<file path="config.mk">
export PLATFORM = ihp-sg13g2
export DESIGN_NAME = bp_table_ctrl
export DESIGN_NICKNAME = d
export VERILOG_FILES = /design/src/rtl/bp_table_ctrl.sv
export SDC_FILE = /design/constraint.sdc
export NUM_CORES = 1
export LEC_CHECK = 0
export BUFFER_PORTS_ARGS = -buffer_cell sg13g2_buf_4
export CORE_AREA = 35 35 98 101
export CTS_CLUSTER_DIAMETER = 60
export DETAILED_ROUTE_END_ITERATION = 10
export DIE_AREA = 0 0 133 136
export PLACE_DENSITY = 0.76
export SETUP_SLACK_MARGIN = 0.15
export SYNTH_ARGS = -nofsm -noshare
export SYNTH_HDL_FRONTEND = slang
export SYNTH_SLANG_ARGS = --single-unit
</file>
<file path="constraint.sdc">
create_clock -name clk -period 1.5 [get_ports clk]
set_input_delay 0.075 -clock clk [delete_from_list [all_inputs] [get_ports clk]]
set_output_delay 0.075 -clock clk [all_outputs]
set_load 0.005 [all_outputs]
</file>
<file path="src/rtl/bp_table_ctrl.sv">
// Branch-predictor table write-port controller: post-reset/flush clear sequencer plus
// single-entry update register. Optional flush counter under `BP_FLUSH_COUNT_EN.
module bp_table_ctrl #(
    parameter int ENTRIES = 512,
    parameter int WAYS    = 2,
    localparam int ADDR_W = $clog2(ENTRIES)
) (
    input  logic              clk,
    input  logic              rst,
    input  logic              flush_req,
    input  logic              upd_valid,
    input  logic [ADDR_W-1:0] upd_addr,
    input  logic [WAYS-1:0]   upd_way,
    output logic              upd_accept,
    output logic              upd_dropped,
    output logic              wr_en,
    output logic [ADDR_W-1:0] wr_addr,
    output logic [WAYS-1:0]   wr_way,
    output logic              wr_clear,
`ifdef BP_FLUSH_COUNT_EN
    output logic [15:0]       flush_count,
`endif
    output logic              bp_ready
);

    // Handshake: an update is taken on any cycle where upd_valid and upd_accept are both
    // high; upd_valid without upd_accept is discarded (never stalled) and flagged a cycle later.

    typedef enum logic {CLEAR, IDLE} state_t;

    localparam logic [ADDR_W-1:0] LAST_IDX = ADDR_W'(ENTRIES - 1);

    state_t            state;
    logic [ADDR_W-1:0] idx;
    logic              uq_valid;
    logic [ADDR_W-1:0] uq_addr;
    logic [WAYS-1:0]   uq_way;

    assign upd_accept = ~rst & (state == IDLE) & upd_valid & ~flush_req;
    assign bp_ready   = ~rst & (state == IDLE);

    always_ff @(posedge clk) begin
        if (rst) begin
            state       <= CLEAR;
            idx         <= '0;
            uq_valid    <= 1'b0;
            upd_dropped <= 1'b0;
        end else begin
            upd_dropped <= upd_valid & ~upd_accept;
            // A flush blocks acceptance, so this also kills the pending entry.
            uq_valid    <= upd_accept;
            if (upd_accept) begin
                uq_addr <= upd_addr;
                uq_way  <= upd_way;
            end
            if (flush_req) begin
                state <= CLEAR;
                idx   <= '0;
            end else if (state == CLEAR) begin
                if (idx == LAST_IDX) begin
                    state <= IDLE;
                    idx   <= '0;
                end else begin
                    idx <= idx + 1'b1;
                end
            end
        end
    end

    always_comb begin
        wr_en    = 1'b0;
        wr_clear = 1'b0;
        wr_addr  = '0;
        wr_way   = '0;
        if (state == CLEAR) begin
            wr_en    = 1'b1;
            wr_clear = 1'b1;
            wr_addr  = idx;
            wr_way   = '1;
        end else if (!rst && uq_valid) begin
            wr_en   = 1'b1;
            wr_addr = uq_addr;
            wr_way  = uq_way;
        end
    end

`ifdef BP_FLUSH_COUNT_EN
    always_ff @(posedge clk) begin
        if (rst) begin
            flush_count <= '0;
        end else if (flush_req && flush_count != 16'hFFFF) begin
            flush_count <= flush_count + 16'd1;
        end
    end
`endif

endmodule

</file>
==> flow_summary.ini, run 1 <==
[clocking]
numClockSinks = 23
clk_pin_slew_ns = 0.06
tritoncts = built
root_buffer = buf_2
htree_levels = 2
numCtsBuffers = 5
clock_latency_ns = 0.20
cts_buffer_depth = 2

[layout]
drive_above_1_share_pct = 25.5
area_growth_pct = 31.8
layout.nets = 177
fill_cells = 164
antenna_cells = 0

[global_route]
grt_usage_pct = 3.16
grt_max_degree = 9
grt_pass1_wl_microns = 6060
antenna_found_initial = 0
grt.overflow.total = 0
grt_pass1_vias = 862

[run_status]
status = finished clean

[pwr]
power_mw = 1.07
p_per_area_nw_per_um2 = 409
power.leakage_nw = 92.3
ir_drop_mv = 5.47

[worst_setup_path]
critPathKind = reg -> out
critPathMaxStageDelay_ns = 0.25
crit_fanout = 8
regToRegStartpoint = state
startpoint_type = flop
worstPathCellList = nor2b_2 > and2_1 > buf_2 > a21o_1 > buf_4
worstSetupStartpoint = state
crit_path_end_kind = primary output
critPathCapture = wr_addr[0]
rrSetupSlack_ns = 0.42
timing.rr.end = uq_addr[2]
r2r_cells = 4
cp.arrival_ns = 1.15
crit_slowest_cell = dfrbpq_1
required_ns = 1.42

[floorplanning]
die_w_microns = 133
io_pins = 31
dieArea_sq_um = 18100
initial_utilization_pct = 52.2
coreArea_sq_um = 3800
tap_cells = 0
fp-row-count = 16
dieHeight_microns = 136

[timing]
whs_ns = 0.0401
finalClockSkew_ns = 0.00642
worst_slew_pin_slew_ns = 0.235
max_freq_mhz = 815
setup_viol_count_final = 0
drv_fanout = 0
period_needed_ns = 1.23
maxSlewViolCount = 0
setup-tns-final_ns = 0
fin_crit_sh_pct = 81.8
rsz0062_at_grt = no
final-hold-violation-count = 0
slew_headroom_pct = 90.6

[synthesis]
synthDistinctLibCells = 26
synth.cell_area_sq_um = 1990
post_synth.cell_area_avg_sq_um = 19.3
ys_seq_area_share_pct = 56.7
ys.warnings.count = 1
yosys_register_bits = 23
ys.flop_type = dfrbpq_1
synth_area_leaders = dfrbpq_1, mux2_1, xnor2_1, a22oi_1, nor2_1
synth_top_area_cell = dfrbpq_1
synth_cells = 103
yosysTopAreaCellShare_pct = 56.7

[min_path]
min_path_type = in -> reg
hp-start = upd_valid
holdPathStages = 2

[placed_design]
gp_congestion = 0.495
io_buffers = 30
dp_hpwl_microns = 3390

[detailed_routing]
wirelength_microns = 4000
routedWlPerCell_microns = 24.8
drc = 0
drt_iter0_drc = 42
vias_per_cell = 5.01
vias = 806
ant_nets = 0
dr.pass1.iters = 4

[job]
drv_cap = 0
==> worst max-delay path, delay by kind of cell (launching register included) <==
kind / cells / cell delay [ns]
flip-flops: 1 / 0.25
AND/OR/NAND/NOR: 2 / 0.32
AO/OA/AOI/OAI: 1 / 0.13
buffers and inverters: 2 / 0.25
==> synthesized netlist by cell type, types with 2 or more instances <==
cell type,instances
nor2_1,10
mux2_2,2
a21oi_1,2
a21o_1,3
nand3_1,2
buf_1,2
nor3_1,3
inv_1,11
nand2b_1,3
nor4_1,3
dfrbpq_1,23
xor2_1,2
nand2_1,4
xnor2_1,6
a22oi_1,8
mux2_1,9
==> layer usage <==
metal / vias to the layer above / wire, microns / share of wire [%] / GRT usage [%]
Metal1: 457 / - / - / -
Metal2: 323 / 2250 / 56 / 8.06
Metal3: 26 / 1630 / 41 / 4.94
Metal4: 0 / 116 / 2.9 / 0
Metal5: - / 0 / 0 / 0
==> kinds of logic after synthesis <==
| group | share of synthesized area [%] |
|---|---|
| other | 0.365 |
| buffers and inverters | 5.39 |
| AOI/OAI and AO/OA | 7.20 |
| and+or+nand+nor | 14.2 |
| muxes | 10.2 |
| DFF | 56.7 |
| xor gates and xnor gates | 5.85 |
==> repair_timing <==
action,in CTS,in global routing
setup endpoints to repair,0,9
endpoints found under the hold margin,0,0
resized for setup,0,2
setup buffers,0,0
hold buffers,0,0
==> worst min-delay path by stage <==
stage,to,slack [ns]
final,uq_valid,0.04
after global routing,upd_dropped,0.02
after CTS,upd_dropped,0.03
after detailed placement,upd_dropped,0.25
after global placement,upd_dropped,0.24
after floorplan,upd_dropped,0.16
==> cell type report <==
cell class,count,area (sq um),area share [%]
repair buffers,34,468,17.9
multi-input cells,64,746,28.5
flip-flops and latches,23,1130,43.0
clock buffers,5,45.4,1.73
clock inverters,1,5.44,0.208
inverters,11,59.9,2.29
tie cells,23,167,6.38
==> layout by cell type, fill, tap and decap left out, drive strengths merged <==
master  instances
and3            2
nor4            3
xnor2           6
nand2           4
nor2           10
a21oi           2
nor2b           2
or2             1
xor2            2
tiehi          23
nand4           1
and2            1
a21o            3
nand2b          3
dfrbpq         23
nor3            3
mux2           11
nand3           2
inv            12
a22oi           8
buf            39
==> flip-flops by register name, summed over array words and instances (netlist names) <==
register and cells:
idx 9, state 1, uq_valid 1, uq_way 2, upd_dropped 1, uq_addr 9
==> power breakdown <==
part	switching, mW	internal (mW)	total [mW]
sequential	0.00328	0.832	0.835
clock	0.120	0.0686	0.189
combinational	0.0195	0.0267	0.0462
total	0.143	0.927	1.07
==> through the flow <==
| stage | area, sq um | utilization (%) | setup slack, ns | std cells |
|---|---|---|---|---|
| 2_1_floorplan | 2150 | - | 0.615 | 125 |
| 3_3_place_gp | 2560 | 67.4 | 0.412 | 155 |
| 6_report | 2620 | 68.8 | 0.273 | 161 |
| 5_1_grt | 2620 | 68.8 | 0.163 | 161 |
| 3_5_place_dp | 2560 | 67.4 | 0.373 | 155 |
| 4_1_cts | 2610 | 68.8 | 0.193 | 161 |
No activity file was read; power rests on OpenSTA's default activity.
==> run 2: changes to the inputs <==
==> constraint.sdc (replaced) <==
create_clock -name clk -period 1.15 [get_ports clk]
set_input_delay 0.0575 -clock clk [delete_from_list [all_inputs] [get_ports clk]]
set_output_delay 0.0575 -clock clk [all_outputs]
set_load 0.005 [all_outputs]
==> flow_summary.ini, run 2 (synthesized netlist as in run 1, its figures left out) <==
[floorplanning]
coreArea_sq_um = 3800
tap_cells = 0
die_w_microns = 133
fp-row-count = 16
dieArea_sq_um = 18100
io_pins = 31
dieHeight_microns = 136
initial_utilization_pct = 52.2

[detailed_routing]
wirelength_microns = 4310
vias = 868
drt_iter0_drc = 76
routedWlPerCell_microns = 25.4
dr.pass1.iters = 4
drc = 0
vias_per_cell = 5.11
ant_nets = 0

[global_route]
antenna_found_initial = 0
grt_pass1_vias = 914
metal4_usage_pct = 0
use_metal2_pct = 8.34
grt_max_degree = 9
grt_usage_pct = 3.31
grt_pass1_wl_microns = 6240
grt.overflow.total = 0
grt.busiest_layer = Metal2
metal3_usage_pct = 5.26

[layout]
drive_above_1_share_pct = 28.8
antenna_cells = 0
final_common_cell = buf_4
layout.nets = 186
top_regs = idx: 9 flops, uq_addr: 9 flops, uq_way: 2 flops
final_cell_mix = buf_4, tiehi, dfrbpq_1, inv_1, nor2_1
fin_cells = 170
area_growth_pct = 40.5

[worst_setup_path]
cp.arrival_ns = 0.96
crit_path_end_kind = primary output
startpoint_type = flop
worstPathCellList = nor2b_2 > and2_2 > buf_2 > a22oi_1 > inv_1 > buf_4
rrSetupSlack_ns = 0.17
crit_slowest_cell = dfrbpq_2
critPathKind = reg -> out
crit_fanout = 3
required_ns = 1.09
critPathMaxStageDelay_ns = 0.21

[run_status]
status = finished clean

[timing]
setup_viol_count_final = 0
setup-tns-final_ns = 0
slew_headroom_pct = 92.4
finalClockSkew_ns = 0.0119
worst_slew_pin_slew_ns = 0.190
fin_crit_sh_pct = 88.5
max_freq_mhz = 982
maxSlewViolCount = 0
period_needed_ns = 1.02
rsz0062_at_grt = yes
final-hold-violation-count = 0
drv_fanout = 0

[clocking]
clock_latency_ns = 0.21
numClockSinks = 23
clk_pin_slew_ns = 0.07
cts_buffer_depth = 2
numCtsBuffers = 5
tritoncts = built
root_buffer = buf_2
htree_levels = 2

[placed_design]
dp.cells = 157
dp_hpwl_microns = 3380
io_buffers = 30
gp_congestion = 0.506

[job]
drv_cap = 0

[pwr]
power.leakage_nw = 84.3
ir_drop_mv = 3.68
p_per_area_nw_per_um2 = 506

[min_path]
min_path_type = in -> reg
[run 2: worst paths after layout]
| check | start | endpoint | cells after the start |
|---|---|---|---|
| worst min-delay path | upd_addr[1] | uq_addr[1] | 2 |
| worst min register to register | uq_way[0] | uq_way[0] | 1 |
| worst max-delay path | state | wr_addr[8] | 6 |
| worst max register to register | state | idx[7] | 5 |
[run 2: power by group]
part           switching, mW  internal (mW)
sequential           0.00459           1.08
combinational         0.0268         0.0388
clock                  0.169         0.0898
[run 2: layer usage]
layer / routed length (microns) / part of all wire [%]
Metal5: 0 / 0
Metal4: 101 / 2.3
Metal2: 2400 / 56
Metal3: 1810 / 42
[run 2: area by class of cell]
| type | instances | area [sq um] |
|---|---|---|
| clock buffer | 5 | 45.4 |
| fill | 160 | 1010 |
| multi-input combinational | 64 | 769 |
| timing repair buffer | 43 | 615 |
| clock inverter | 1 | 5.44 |
| sequential | 23 | 1130 |
| inverter | 11 | 61.7 |
| tie | 23 | 167 |
[run 2: per-stage QoR]
| step | power, mW | utilization (%) | setup WS, ns | cell area (sq um) | hold slack (ns) |
|---|---|---|---|---|---|
| 2_1_floorplan | 1.13 | - | 0.265 | 2150 | 0.143 |
| 3_3_place_gp | 1.17 | 67.9 | 0.170 | 2580 | 0.217 |
| 3_5_place_dp | 1.17 | 67.9 | 0.111 | 2580 | 0.221 |
| 4_1_cts | 1.42 | 71.9 | 0.136 | 2740 | 0.0227 |
| 5_1_grt | 1.45 | 73.4 | 0.0321 | 2790 | 0.00782 |
| 6_report | 1.41 | 73.4 | 0.132 | 2790 | 0.0343 |
[run 2: repair_timing]
item,4_1_cts,5_1_grt
hold endpoints to repair,1,0
endpoints found under the setup margin,17,22
hold buffers,1,0
pin swaps,2,4
resized for setup,9,7
setup buffers,6,0
[run 2: worst max-delay path, delay by kind of cell, from the launching register on]
kind	cells	cell delay [ns]
compound gates	1	0.06
buf+inv	3	0.23
flops	1	0.21
simple gates	2	0.26
==> run 3: changes to the inputs <==
--- a/config.mk
+++ b/config.mk
@@ -6,12 +6,15 @@
 export NUM_CORES = 1
 export LEC_CHECK = 0
 export BUFFER_PORTS_ARGS = -buffer_cell sg13g2_buf_4
-export CORE_AREA = 35 35 98 101
+export CELL_PAD_IN_SITES_DETAIL_PLACEMENT = 0
+export CELL_PAD_IN_SITES_GLOBAL_PLACEMENT = 1
+export CORE_MARGIN = 35
+export CORE_UTILIZATION = 42
 export CTS_CLUSTER_DIAMETER = 60
 export DETAILED_ROUTE_END_ITERATION = 10
-export DIE_AREA = 0 0 133 136
-export PLACE_DENSITY = 0.76
+export PLACE_DENSITY = 0.78
 export SETUP_SLACK_MARGIN = 0.15
+export SLEW_MARGIN = 40
 export SYNTH_ARGS = -nofsm -noshare
 export SYNTH_HDL_FRONTEND = slang
 export SYNTH_SLANG_ARGS = --single-unit
==> flow_summary.ini, run 3 (synthesized netlist as in run 1, its figures left out) <==
[layout]
layout.nets = 184
regArea_sq_um = 1130
final_common_cell = buf_4
final_util_pct = 63.2
area_growth_pct = 40.4
final_cell_mix = buf_4, tiehi, dfrbpq_1, inv_1, nor2_1
multi_input_area_sq_um = 762
fin_cells = 168
top_regs = idx: 9 flops, uq_addr: 9 flops, uq_way: 2 flops
antenna_cells = 0
fill_cells = 237
drive_above_1_share_pct = 29.2

[timing]
setup_viol_count_final = 0
rsz0062_at_grt = yes
period_needed_ns = 1.01
finalClockSkew_ns = 0.00443
fin_crit_sh_pct = 88.1
fin_ws_ns = 0.137
maxSlewViolCount = 0
max_freq_mhz = 987
whs_ns = 0.0405
slew_headroom_pct = 92.7
setup-tns-final_ns = 0
worst_slew_pin_slew_ns = 0.184
drv_fanout = 0
final-hold-violation-count = 0

[detailed_routing]
routedWlPerCell_microns = 24.0
vias_per_cell = 4.76
vias = 800
wirelength_microns = 4030
dr.pass1.iters = 4
drc = 0
ant_nets = 0
drt_iter0_drc = 29

[worst_setup_path]
r2r_cells = 5
critPathKind = reg -> out
crit_path_end_kind = primary output
required_ns = 1.09
crit_fanout = 4
regToRegStartpoint = state
timing.rr.end = idx[7]
rrSetupSlack_ns = 0.20
worstSetupStartpoint = state
cp.arrival_ns = 0.96
critPathCapture = wr_addr[3]
startpoint_type = flop

[placed_design]
pre_cts_slack_ns = 0.134
io_buffers = 30
gp_congestion = 0.476
dp.cells = 155
dp_hpwl_microns = 3320

[min_path]
min_path_type = in -> reg

[floorplanning]
io_pins = 31
die_w_microns = 139
dieHeight_microns = 139
fp-row-count = 17
coreArea_sq_um = 4410
dieArea_sq_um = 19300
tap_cells = 0
initial_utilization_pct = 45.0

[global_route]
antenna_found_initial = 0
grt_pass1_vias = 869
grt.overflow.total = 0
grt_usage_pct = 2.94
grt_max_degree = 9
grt_pass1_wl_microns = 6110

[clocking]
clk_pin_slew_ns = 0.07
numCtsBuffers = 5
numClockSinks = 23
htree_levels = 2
tritoncts = built
clock_latency_ns = 0.20
cts_buffer_depth = 2
root_buffer = buf_2

[pwr]
ir_drop_mv = 5.60
power.leakage_nw = 118
p_per_area_nw_per_um2 = 505

[job]
drv_cap = 0

[run_status]
status = finished clean
==> run 3: cell types whose count changed in the layout (fill, tap and decap cells not counted), sizes merged <==
cell / before / now
buf: 47 / 45
==> run 3: area by class of cell <==
class / instances / share of cell area [%]
Timing Repair Buffer: 41 / 22.3
Clock buffer: 5 / 1.63
Multi-Input combinational cell: 64 / 27.3
Tie cell: 23 / 5.99
Sequential cell: 23 / 40.5
Inverter: 11 / 2.15
Clock inverter: 1 / 0.195
==> run 3: through the flow <==
| step | total power [mW] | area (sq um) |
|---|---|---|
| final | 1.41 | 2790 |
| after detailed placement | 1.17 | 2580 |
| after CTS | 1.41 | 2740 |
| after global routing | 1.45 | 2790 |
| after global placement | 1.17 | 2580 |
| after floorplan | 1.13 | 2150 |
==> run 3: repair_timing <==
action / in CTS / in global routing
pin swaps: 2 / 5
endpoints found under the setup margin: 20 / 15
endpoints found under the hold margin: 1 / 0
setup buffers: 6 / 0
resized for setup: 8 / 5
hold buffers: 1 / 0
==> run 3: power by group <==
group          internal, mW  total [mW]  switching, mW
combinational        0.0382      0.0637         0.0254
clock                0.0898       0.258          0.168
sequential             1.08        1.09        0.00411
==> run 3: worst min path at each step <==
stage                           from  cells after the start  slack, ns          end
after floorplan                  rst                      1       0.14     bp_ready
after global placement     upd_valid                      2       0.22     uq_valid
after detailed placement   upd_valid                      3       0.22  upd_dropped
after CTS                 upd_way[1]                      2       0.04    uq_way[1]
after global routing      upd_way[1]                      2       0.02    uq_way[1]
final                     upd_way[1]                      2       0.04    uq_way[1]
==> run 3: critical path, cell delays in order, from the launching register on <==
cell      delay, ns
dfrbpq_2       0.21
nor2b_2        0.11
and2_2         0.14
buf_2          0.10
a22oi_1        0.06
inv_1          0.05
buf_4          0.09
==> run 3: routing by layer <==
layer	track usage [%]	up-vias	routed length, microns
Metal5	0	-	0
Metal4	0	0	26
Metal3	4.56	8	1550
Metal2	7.49	322	2460
Metal1	-	470	-
